[src/rtl/fpu_wb_buffer_pkg.sv]
// Shared definitions for the FPU writeback buffer: word/register widths,
// FPU opcodes, float field positions, entry state encoding.
// Optional build macro used by the top: FWB_BYPASS_EN.
package fpu_wb_buffer_pkg;

    localparam int WORD_W = 16;   // one machine word
    localparam int REG_W  = 4;    // register index width

    // Destination register that doubles as the PC; Stage 0 turns a write to it into a jump.
    localparam logic [REG_W-1:0] PCWRITE = 4'hF;

    // Float word layout: 1 sign, 8 exponent, 7 mantissa.
    localparam int SIGN_BIT = 15;
    localparam int EXP_MSB  = 14;
    localparam int EXP_LSB  = 7;
    localparam int MANT_MSB = 6;
    localparam int MANT_LSB = 0;

    // Magnitude bits only; a word that is zero under this mask is +0 or -0.
    localparam logic [WORD_W-1:0] MAG_MASK = 16'h7FFF;

    typedef enum logic [3:0] {
        OP_ITOF = 4'h8,
        OP_FTOI = 4'h9,
        OP_MULF = 4'hA,
        OP_ADDF = 4'hB,
        OP_SUBF = 4'hC,
        OP_RECF = 4'hD
    } fpu_op_t;

    typedef enum logic [1:0] {
        ENT_FREE   = 2'd0,
        ENT_ALLOC  = 2'd1,
        ENT_FILLED = 2'd2
    } ent_state_t;

    function automatic logic f_is_zero(input logic [WORD_W-1:0] w);
        return (w & MAG_MASK) == '0;
    endfunction

endpackage

[src/rtl/fpu_wb_buffer_entry.sv]
// One completion-buffer slot: state, destination, Z-request and result registers.
// Ports: clk/reset; flush; alloc (+dest, setz); fill (+value); free;
//        state/dest/setz/value expose the stored slot contents.
module fpu_wb_buffer_entry
    import fpu_wb_buffer_pkg::*;
#(
    parameter int WIDTH = WORD_W
) (
    input  logic             clk,
    input  logic             reset,
    input  logic             flush,
    input  logic             alloc,
    input  logic [REG_W-1:0] alloc_dest,
    input  logic             alloc_setz,
    input  logic             fill,
    input  logic [WIDTH-1:0] fill_value,
    input  logic             free,
    output ent_state_t       state,
    output logic [REG_W-1:0] dest,
    output logic             setz,
    output logic [WIDTH-1:0] value
);

    ent_state_t state_nxt;

    // Later assignments win: alloc+fill in one cycle lands FILLED (zero-latency
    // fpu result), fill+free lands FREE (bypassed result consumed directly).
    always_comb begin
        state_nxt = state;
        if (alloc) state_nxt = ENT_ALLOC;
        if (fill)  state_nxt = ENT_FILLED;
        if (free)  state_nxt = ENT_FREE;
        if (flush) state_nxt = ENT_FREE;
    end

    always_ff @(posedge clk or posedge reset) begin
        if (reset) begin
            state <= ENT_FREE;
            dest  <= '0;
            setz  <= 1'b0;
            value <= '0;
        end else begin
            state <= state_nxt;
            if (alloc && !flush) begin
                dest <= alloc_dest;
                setz <= alloc_setz;
            end
            if (fill && !flush) begin
                value <= fill_value;
            end
        end
    end

endmodule

[src/rtl/fpu_wb_buffer.sv]
// In-order completion buffer between the multi-cycle fpu and Stage 0 writeback.
// Ports: issue_* allocate at tail (full blocks), fpu_done/fpu_result fill oldest
//        unfilled entry, wb_* valid/ready drain at head, busy = per-register
//        pending mask, count = allocated entries, err = sticky protocol error.
// Build option: define FWB_BYPASS_EN to present a result on wb_* in the same
// cycle fpu_done fills the head entry of a buffer holding no filled entry.
module fpu_wb_buffer
    import fpu_wb_buffer_pkg::*;
#(
    parameter int DEPTH = 4,
    parameter int WIDTH = WORD_W
) (
    input  logic                   clk,
    input  logic                   reset,
    input  logic                   flush,
    input  logic                   issue_valid,
    input  logic [REG_W-1:0]       issue_dest,
    input  logic                   issue_setz,
    output logic                   full,
    input  logic                   fpu_done,
    input  logic [WIDTH-1:0]       fpu_result,
    output logic                   wb_valid,
    input  logic                   wb_ready,
    output logic [REG_W-1:0]       wb_dest,
    output logic [WIDTH-1:0]       wb_value,
    output logic                   wb_setz,
    output logic                   wb_zero,
    output logic [15:0]            busy,
    output logic [$clog2(DEPTH):0] count,
    output logic                   err
);

    localparam int PW = $clog2(DEPTH);
    localparam int CW = PW + 1;

    logic [PW-1:0] head;
    logic [PW-1:0] fill_ptr;
    logic [PW-1:0] tail;

    ent_state_t       ent_state [DEPTH];
    logic [REG_W-1:0] ent_dest  [DEPTH];
    logic             ent_setz  [DEPTH];
    logic [WIDTH-1:0] ent_value [DEPTH];

    logic issue_acc;
    logic fill_ok;
    logic fill_acc;
    logic head_filled;
    logic pop;

    // Decided on the registered count alone, so a pop in the same cycle
    // never opens a slot for an issue.
    assign full      = (count == CW'(DEPTH));
    assign issue_acc = issue_valid && !full;

    // fill_ptr always sits on the oldest ALLOC entry, or on tail when none
    // exists. An empty buffer may fill the entry being allocated right now.
    assign fill_ok  = (ent_state[fill_ptr] == ENT_ALLOC) || (issue_acc && (count == '0));
    assign fill_acc = fpu_done && fill_ok;

    // Filled entries are contiguous from head, so checking head is enough.
    assign head_filled = (ent_state[head] == ENT_FILLED);
    assign pop         = wb_valid && wb_ready;

    always_comb begin
        wb_valid = 1'b0;
        wb_dest  = '0;
        wb_value = '0;
        wb_setz  = 1'b0;
        if (head_filled) begin
            wb_valid = 1'b1;
            wb_dest  = ent_dest[head];
            wb_value = ent_value[head];
            wb_setz  = ent_setz[head];
        end
`ifdef FWB_BYPASS_EN
        else if (fill_acc && !flush) begin
            // The filling entry is the head. With count==0 it is being
            // allocated this same cycle, so its tag comes from the issue port.
            wb_valid = 1'b1;
            wb_value = fpu_result;
            if (count == '0) begin
                wb_dest = issue_dest;
                wb_setz = issue_setz;
            end else begin
                wb_dest = ent_dest[head];
                wb_setz = ent_setz[head];
            end
        end
`endif
    end

    assign wb_zero = wb_valid && f_is_zero(wb_value);

    always_comb begin
        busy = '0;
        for (int i = 0; i < DEPTH; i++) begin
            if (ent_state[i] != ENT_FREE) begin
                busy[ent_dest[i]] = 1'b1;
            end
        end
    end

    for (genvar g = 0; g < DEPTH; g++) begin : g_ent
        fpu_wb_buffer_entry #(
            .WIDTH (WIDTH)
        ) u_ent (
            .clk        (clk),
            .reset      (reset),
            .flush      (flush),
            .alloc      (issue_acc && (tail == PW'(g))),
            .alloc_dest (issue_dest),
            .alloc_setz (issue_setz),
            .fill       (fill_acc && (fill_ptr == PW'(g))),
            .fill_value (fpu_result),
            .free       (pop && (head == PW'(g))),
            .state      (ent_state[g]),
            .dest       (ent_dest[g]),
            .setz       (ent_setz[g]),
            .value      (ent_value[g])
        );
    end

    always_ff @(posedge clk or posedge reset) begin
        if (reset) begin
            head     <= '0;
            fill_ptr <= '0;
            tail     <= '0;
            count    <= '0;
            err      <= 1'b0;
        end else if (flush) begin
            // err is deliberately kept: it records protocol history.
            head     <= '0;
            fill_ptr <= '0;
            tail     <= '0;
            count    <= '0;
        end else begin
            if (issue_acc) tail     <= tail + PW'(1);
            if (fill_acc)  fill_ptr <= fill_ptr + PW'(1);
            if (pop)       head     <= head + PW'(1);
            case ({issue_acc, pop})
                2'b10:   count <= count + CW'(1);
                2'b01:   count <= count - CW'(1);
                default: count <= count;
            endcase
            if ((issue_valid && full) || (fpu_done && !fill_ok)) begin
                err <= 1'b1;
            end
        end
    end

endmodule

[config.mk]
export PLATFORM = ihp-sg13g2
export DESIGN_NAME = fpu_wb_buffer
export DESIGN_NICKNAME = d
export VERILOG_FILES = /design/src/rtl/fpu_wb_buffer_pkg.sv /design/src/rtl/fpu_wb_buffer_entry.sv /design/src/rtl/fpu_wb_buffer.sv
export SDC_FILE = /design/constraint.sdc
export NUM_CORES = 1
export LEC_CHECK = 0
export BUFFER_PORTS_ARGS = -buffer_cell sg13g2_buf_2
export CAP_MARGIN = 5
export CORE_UTILIZATION = 40
export CTS_BUF_LIST = sg13g2_buf_16
export CTS_CLUSTER_SIZE = 4
export DETAILED_ROUTE_END_ITERATION = 10
export PLACE_DENSITY = 0.7
export SLEW_MARGIN = 20
export SYNTH_ARGS = -nofsm -noshare
export SYNTH_HDL_FRONTEND = slang
export SYNTH_SLANG_ARGS = --single-unit
[constraint.sdc]
create_clock -name clk -period 2.55 [get_ports clk]
set_clock_uncertainty 0.05 [all_clocks]
set_input_delay 0.255 -clock clk [delete_from_list [all_inputs] [get_ports clk]]
set_output_delay 0.255 -clock clk [all_outputs]
set_load 0.02 [all_outputs]
==> run metrics, run 1 <==
sw frac about a fifth; CP delay by family, top simple AND/OR/NAND/NOR gates; fin area between 10,000 and 15,000 um2; ys flop type dfrbpq_1; CP peak stage delay 0.31 ns; post-CTS sizing 0; vias after detailed routing around 4,200; final setup violating endpoints 0; gr ovfl total 0; CTS tree done; vias in the first global route 4,385; latest clock arrival within the worst-skew pair ~0.21 ns; nets just over 600; DR pass1 iterations 4; HP Class in -> reg; flops & latches, synth 102; FF-to-FF Start g_ent[0].u_ent.state[1]; Syn Nets ~520; core area ~25,000 um2; register area between 4000 and 5000 um2; Syn Area/Cell roughly 20 um2; Fillers 1,411; hold_buf cts 0; Max FO, Critical Path 8; IO Port Bufs 70; worst slack at placement about 0.63 ns; Levels on crit path 6; io pins between 70 and 80; area delta synth->final 13.7%; slew at the pin closest to its max-slew limit 0.473 ns; Syn Inst Count approximately 500; post-DP HPWL around 15,000 um; YS warnings 1; gr busiest metal Metal2; DR DRC count 0; clock-pin slew on the worst setup and hold paths 0.03 ns; WP data required roughly 2.3 ns; Antenna diodes 0; total track usage between 7 and 8%; first-pass GRT wire length roughly 30,000 um; clock tree sinks just over 100; Die Span Y about 190 um; maximum vdd drop around 4.2 mV; CTS Buf Count 17; grt Metal3 use roughly 11%; violations in the final reports fanout limit; # H-tree levels 4; Post-Syn Area 10,100 um2; net switching power around 1.0 mW; Cell Chain, Critical Path buf_1 -> mux4_1 -> nor4_1 -> nand4_1 -> nor4_1 -> buf_2; Worst Path Buf+Inv 2; Final TNS setup 0 ns; initial antenna violation count 0; Metal2 Use GR 17.7%; internal power between 4 and 5 mW; Tap Count 0; Post-CTS Setup Bufs 0; CP startpoint kind flip-flop; Root Buffer buf_16; Cell Rows between 40 and 50; CP max stage cell dfrbpq_1; fraction of layout cells with a size suffix above 1 ~18%; Tcrit/Tclk final 84.0%; Die Wd roughly 200 um; Flop pwr share between 50% and 60%; GPL Wtd Cong roughly 0.53; maximum root-to-sink buffer count 2; Worst setup EP type primary output; number of DRC markers in iteration 0 about 250; final hold vios 0; Area after DPL ~11,000 um2; power share of the clock group about 28%; Slew Limit Fails 0; PwrDens 450 nW/um2; DR WL/cell around 32 um; hold_ws 0.200 ns; Metal4 usage less than 1%; worst reg2reg path endpoint g_ent[0].u_ent.value[12]; Die Area 37,700 um2; post-route ant nets 0; R2R depth 6; R2R Setup Slk between 0.8 and 0.9 ns; pins over their fanout limit 1; vias per cell 6.90; Distinct cells, synth 38; Seq/Total Area, Yosys about half; area occupied by multi-input gates between 4000 and 5000 um2; drt total wl 19,500 um; Comb pwr share between 10% and 20%; Final min period roughly 2.1 ns; status complete, but fails checks; Hold Path End count[2]; RSZ-0062 raised after global routing false; Max-slew headroom between 80% and 90%; Max-Cap Viols 0; Min-Delay Path Depth 2; CP most frequent cell nor4_1; WP data arrival 1.84 ns; final setup margin slightly above 0.4 ns; Leak just under 900 nW; largest net degree at the start of global routing 17; hold path startpoint flush; Fmax achieved ~0.47 GHz; Initial Utilization 41.2%; CP Class reg -> out
## synthesized netlist by cell type (2+ instances only)
master	n	area (um2)
a21o_1	3	38.1
a21oi_1	19	172
a21oi_2	2	29.0
a221oi_1	4	58.1
a22oi_1	12	130
and2_1	26	236
and3_1	3	38.1
and4_1	2	29.0
buf_1	19	138
buf_2	8	72.6
buf_4	6	87.1
buf_8	3	70.8
dfrbpq_1	102	5000
inv_1	21	114
inv_2	2	14.5
mux2_1	79	1430
mux2_2	6	120
mux4_1	23	876
nand2_1	19	138
nand2b_1	12	109
nand2b_2	3	43.5
nand3_1	26	236
nand3b_1	6	76.2
nand4_1	10	109
nor2_1	26	189
nor2b_1	12	109
nor3_1	13	118
nor3_2	2	32.7
nor4_1	4	43.5
o21ai_1	8	72.6
or2_1	7	63.5
xnor2_1	3	43.5
## state kept, by name, indices dropped and copies added, names as in the netlist
register,cells
head,2
g_ent.u_ent.value,64
count,3
g_ent.u_ent.setz,4
fill_ptr,2
g_ent.u_ent.dest,16
err,1
tail,2
g_ent.u_ent.state,8
## metal layers
metal | vias to the layer above | wire length (um)
Metal1 | 2095 | -
Metal2 | 1954 | 10200
Metal3 | 110 | 8680
Metal4 | 2 | 584
Metal5 | - | 3
## layout make-up
type | count | share of cell area (%)
clock buffers | 17 | 6.69
clock inverters | 10 | 0.472
inverters | 24 | 1.21
multi-input cells | 334 | 39.8
flip-flops and latches | 102 | 43.3
repair buffers | 116 | 8.46
## through the flow
stage / total power [mW] / cells / utilization (%)
finish: 5.19 / 603 / 46.8
CTS: 5.21 / 603 / 46.8
floorplan: 3.51 / 497 / -
global placement: 3.73 / 576 / 43.5
global route: 5.37 / 603 / 46.8
detailed placement: 3.76 / 576 / 43.5
## how the worst max path moves through the flow
stage | startpoint | to | slack, ns
floorplan | reset | count[0] | 0.28
global placement | head[0] | wb_zero | 0.66
global route | head[0] | wb_zero | 0.19
finish | head[0] | wb_zero | 0.41
detailed placement | head[0] | wb_zero | 0.63
CTS | head[0] | wb_zero | 0.38
## worst reg2reg max path: stages (launching register included)
cell and delay, ns:
dfrbpq_1 0.19, nand2b_1 0.12, mux4_1 0.25, a21oi_2 0.14, and4_1 0.33, buf_1 0.25
mux2_2 0.22
## cells in the final DEF, fill, tap and decap left out, types with 19 or more instances in the layout
master,synthesis,final
dfrbpq_1,102,102
mux2_1,79,79
buf_2,8,74
buf_1,19,42
inv_1,21,31
nand3_1,26,26
nor2_1,26,26
and2_1,26,26
mux4_1,23,23
nand2_1,19,19
a21oi_1,19,19
## cells by family (layout without fill, tap and decap cells)
family | count (synthesis) | after routing | synth area share [%]
AO/OA/AOI/OAI | 48 | 48 | 4.93
XOR/XNOR | 4 | 4 | 0.572
buffers and inverters | 61 | 167 | 5.45
flip-flops | 102 | 102 | 49.3
multiplexers | 108 | 108 | 23.9
AND/OR/NAND/NOR | 174 | 174 | 15.8
## power by group through the flow
stage               sequential, mW  clock (mW)  combinational, mW
finish                        2.89        1.45              0.856
detailed placement            2.91           0              0.851
floorplan                     2.83           0              0.688
CTS                           2.89        1.46              0.860
global placement              2.90           0              0.830
global route                  2.92        1.52              0.930
Power figures use the tool's default switching activity.
==> inputs of run 2 (changes only) <==
==> constraint.sdc (replaced) <==
create_clock -name clk -period 2.2 [get_ports clk]
set_clock_uncertainty 0.05 [all_clocks]
set_input_delay 0.22 -clock clk [delete_from_list [all_inputs] [get_ports clk]]
set_output_delay 0.22 -clock clk [all_outputs]
set_load 0.02 [all_outputs]
==> run 2 against run 1 <==
The run still ends with fanout limit unresolved. Sequential share of layout area shrank 0.16 points. Die area is the same. Non-clock buffer count grew 5. Count of clock-buffer cells in the layout is the same. Routed wire length grew 2.7%. Core utilization grew 0.17 points. Flip-flop and latch count is the same. Hold slack lost 0.033 ns. Sequential power grew 16%. Power grew 16%. Final cell count grew 0.83%. Via count grew 1.0%. Largest power group unchanged.
==> run metrics, run 2 (synthesized netlist as in run 1, its figures left out) <==
largest net degree at the start of global routing 17; vias per cell around 6.9; Max-slew headroom between 80 and 90%; violations in the final reports fanout limit; most frequent cells in the layout 102 x dfrbpq_1, 79 x mux2_1, 72 x buf_2, 48 x buf_1, 30 x inv_1; latest clock arrival within the worst-skew pair about 0.21 ns; fin area between 10,000 and 15,000 um2; Fmax achieved roughly 0.49 GHz; Final TNS setup 0 ns; total track usage approximately 7.3%; core area 24,600 um2; fraction of layout cells with a size suffix above 1 about 18%; initial antenna violation count 0; post-route ant nets 0; WP data arrival approximately 1.8 ns; placed cell count about 580; final setup margin about 0.17 ns; Die Wd 194 um; number of DRC markers in iteration 0 313; Metal4 usage less than 1%; maximum vdd drop ~7.5 mV; Max-Cap Viols 0; Tap Count 0; final core occ between 40 and 50%; final hold vios 0; Die Span Y slightly below 200 um; HP Class in -> reg; drt total wl about 20,000 um; maximum root-to-sink buffer count 2; Leak 892 nW; Worst setup EP type primary output; area occupied by multi-input gates about 4600 um2; Fillers about 1,400; Die Area 37,700 um2; status complete, but fails checks; RSZ-0062 raised after global routing false; gr ovfl total 0; GPL Wtd Cong just over 0.5; pins over their fanout limit 1; power share of the clock group 27.7%; CTS Buf Count 17; CP startpoint kind flip-flop; sw frac roughly a fifth; commonest non-fill, non-tap cell in the layout dfrbpq_1; Max FO, Critical Path 8; post-CTS sizing 0; Area after DPL 10,700 um2; vias after detailed routing 4,203; IO Port Bufs 70; final setup violating endpoints 0; CP Class reg -> out; Comb pwr share 16.5%; worst slack at placement ~0.33 ns; WP data required roughly 1.9 ns; Post-Layout Cell Count between 600 and 700; nets 627; Tcrit/Tclk final between 90% and 100%; net switching power 1.20 mW; register area ~5000 um2; vias in the first global route 4,532; CTS tree done; Post-CTS Setup Bufs 0; Final min period a little over 2 ns; Initial Utilization between 40% and 50%; largest registers g_ent.u_ent.value x64, g_ent.u_ent.dest x16, g_ent.u_ent.state x8; post-DP HPWL 15,800 um; Antenna diodes 0; Cell Rows 41; hold_buf cts 0; DR DRC count 0; Metal2 Use GR ~18%; slew at the pin closest to its max-slew limit roughly 0.49 ns; DR pass1 iterations 4; Slew Limit Fails 0; # H-tree levels 4; clock-pin slew on the worst setup and hold paths ~0.030 ns; clock tree sinks between 100 and 150; area delta synth->final 14.1%; gr busiest metal Metal2; first-pass GRT wire length around 31,000 um; max reg flops 64; Flop pwr share 55.7%; Biggest register g_ent.u_ent.value; DR WL/cell between 30 and 40 um; PwrDens around 520 nW/um2; io pins 71; internal power between 4 and 5 mW; Root Buffer buf_16; grt Metal3 use a little under an eighth
-- run 2: cell count changes in the layout (fill, tap and decap cells not counted), sizes merged --
cell  before  now
buf      133  138
-- run 2: final timing paths --
check | start | end | slack [ns] | depth (start not counted)
setup / recovery | head[0] | wb_zero | 0.17 | 6
hold / removal | flush | count[0] | 0.17 | 2
setup reg to reg | fill_ptr[0] | g_ent[2].u_ent.value[7] | 0.56 | 6
hold reg to reg | err | err | 0.23 | 2
max in group asynchronous | reset | g_ent[2].u_ent.value[13] | 1.30 | 5
min in group asynchronous | reset | g_ent[3].u_ent.value[0] | 0.19 | 2
-- run 2: worst max-delay path, stage by stage, from the launching register on --
cell and delay (ns):
dfrbpq_1 0.34, buf_1 0.23, mux4_1 0.29, nor4_1 0.20, nand4_1 0.19, nor4_1 0.15, buf_2 0.15
-- run 2: final cells by class --
type / count / share of cell area [%]
sequential: 102 / 43.2
timing repair buffer: 121 / 8.78
inverter: 24 / 1.22
clock buffer: 17 / 6.66
clock inverter: 10 / 0.470
multi-input combinational: 334 / 39.7
-- run 2: stage by stage --
step / power, mW / hold slack (ns)
2_1_floorplan: 4.06 / 0.242
3_3_place_gp: 4.33 / 0.219
3_5_place_dp: 4.36 / 0.222
4_1_cts: 6.04 / 0.152
5_1_grt: 6.23 / 0.157
6_report: 6.02 / 0.167
-- run 2: layer usage --
layer	wire (um)	vias to the layer above
Metal2	10400	1990
Metal3	8910	118
Metal1	-	2095
Metal5	0	-
Metal4	688	0
-- run 2: power by group through the flow --
stage / clock [mW] / combinational [mW] / sequential, mW
final: 1.67 / 0.995 / 3.35
after global routing: 1.75 / 1.08 / 3.40
after CTS: 1.69 / 0.995 / 3.36
after detailed placement: 0 / 0.986 / 3.37
after global placement: 0 / 0.964 / 3.36
after floorplan: 0 / 0.798 / 3.27
==> inputs of run 3 (changes only) <==
--- a/config.mk
+++ b/config.mk
@@ -11,6 +11,7 @@
 export CTS_BUF_LIST = sg13g2_buf_16
 export CTS_CLUSTER_SIZE = 4
 export DETAILED_ROUTE_END_ITERATION = 10
+export MAX_ROUTING_LAYER = Metal4
 export PLACE_DENSITY = 0.7
 export SLEW_MARGIN = 20
 export SYNTH_ARGS = -nofsm -noshare
==> run 3 against run 2 <==
The run still ends with fanout limit unresolved. Hold slack worse by 0.0023 ns. Register-to-register slack about the same. Count of clock-buffer cells in the layout unchanged. Critical endpoint unchanged. Routed wire length up 0.21%.
==> run metrics, run 3 (synthesized netlist as in run 1, its figures left out) <==
Biggest register g_ent.u_ent.value; CP startpoint kind flip-flop; latest clock arrival within the worst-skew pair 0.21 ns; # H-tree levels 4; vias per cell just under 7; worst slack at placement 0.329 ns; Tap Count 0; Max-slew headroom 80.3%; violations in the final reports fanout limit; largest net degree at the start of global routing 17; Initial Utilization between 40% and 50%; most frequent cells in the layout 102 x dfrbpq_1, 79 x mux2_1, 72 x buf_2, 48 x buf_1, 30 x inv_1; drt total wl 20,100 um; DR DRC count 0; FF-to-FF Start g_ent[3].u_ent.state[1]; Fillers between 1,000 and 1,500; post-CTS sizing 0; placed cell count ~580; power share of the clock group about 28%; DR WL/cell 33.0 um; HP Class in -> reg; Root Buffer buf_16; Worst Setup SP head[0]; Die Area 37,700 um2; nets about 630; Slew Limit Fails 0; final hold vios 0; io pins between 70 and 80; Max-Cap Viols 0; vias in the first global route 4,530; hold_buf cts 0; WP data required just under 2 ns; total track usage 10.0%; Die Wd 194 um; max reg flops 64; Post-CTS Setup Bufs 0; commonest non-fill, non-tap cell in the layout dfrbpq_1; Leak between 800 and 900 nW; initial antenna violation count 0; first-pass GRT wire length between 30,000 and 40,000 um; final setup margin roughly 0.18 ns; hold_ws about 0.16 ns; vias after detailed routing 4,220; post-route ant nets 0; IO Port Bufs 70; area delta synth->final 14.1%; CTS tree done; core area around 25,000 um2; Hold Path End count[0]; CP Class reg -> out; gr ovfl total 0; Final min period around 2.0 ns; maximum vdd drop approximately 7.5 mV; DR pass1 iterations 4; Tcrit/Tclk final between 90 and 100%; RSZ-0062 raised after global routing false; R2R Setup Slk between 0.5 and 0.6 ns; CTS Buf Count 17; internal power about 4.8 mW; hold path startpoint flush; Cell Rows slightly above 40; Min-Delay Path Depth 2; Worst setup EP type primary output; worst reg2reg path endpoint g_ent[2].u_ent.value[7]; R2R depth 6; WP data arrival approximately 1.8 ns; clock-pin slew on the worst setup and hold paths about 0.030 ns; status complete, but fails checks; Antenna diodes 0; clock tree sinks approximately 100; fraction of layout cells with a size suffix above 1 roughly 18%; maximum root-to-sink buffer count 2; number of DRC markers in iteration 0 between 300 and 400; Flop pwr share 55.7%; Post-Layout Cell Count 608; sw frac ~20%; Fmax achieved 0.494 GHz; final setup violating endpoints 0; Max FO, Critical Path 8; Comb pwr share about 17%; net switching power about 1.2 mW; post-DP HPWL around 16,000 um; Die Span Y roughly 190 um; slew at the pin closest to its max-slew limit 0.493 ns; PwrDens slightly above 500 nW/um2; GPL Wtd Cong roughly 0.64; largest registers g_ent.u_ent.value x64, g_ent.u_ent.dest x16, g_ent.u_ent.state x8; Final TNS setup 0 ns; pins over their fanout limit 1
==> run 3: worst max-delay path by stage <==
stage | to | slack [ns]
after CTS | wb_zero | 0.09
after global placement | wb_zero | 0.41
after global routing | wb_zero | 0.05
after detailed placement | wb_zero | 0.33
after floorplan | wb_zero | 0.64
final | wb_zero | 0.18
==> run 3: worst max-delay path, cell delays in order (launching register included) <==
cell      delay [ns]
dfrbpq_1        0.34
buf_1           0.22
mux4_1          0.29
nor4_1          0.20
nand4_1         0.19
nor4_1          0.15
buf_2           0.15
==> run 3: final cells by class <==
type | count | area (um2) | area share (%)
multi-input combinational | 334 | 4600 | 39.7
inverter | 24 | 142 | 1.22
sequential | 102 | 5000 | 43.2
clock inverter | 10 | 54.4 | 0.470
clock buffer | 17 | 771 | 6.66
timing repair buffer | 121 | 1020 | 8.78
==> run 3: layer usage <==
layer   up-vias  wire length (um)  global-route usage, %
Metal1     2097                 -                      -
Metal2     1990             10400                   18.5
Metal3      133              8920                   11.2
Metal4        0               808                  0.142
Metal5        -                 0                      -
==> run 3: power groups by stage <==
| stage | sequential [mW] | combinational [mW] | clock [mW] |
|---|---|---|---|
| after floorplan | 3.27 | 0.798 | 0 |
| after global placement | 3.36 | 0.964 | 0 |
| after detailed placement | 3.37 | 0.986 | 0 |
| after CTS | 3.36 | 0.995 | 1.69 |
| after global routing | 3.40 | 1.08 | 1.75 |
| final | 3.35 | 0.994 | 1.67 |
==> run 3: metrics by stage <==
stage	power, mW	utilization (%)	cell area (um2)
global route	6.23	47.0	11600
CTS	6.04	47.0	11600
floorplan	4.06	-	10100
detailed placement	4.36	43.6	10700
finish	6.02	47.0	11600
global placement	4.33	43.6	10700
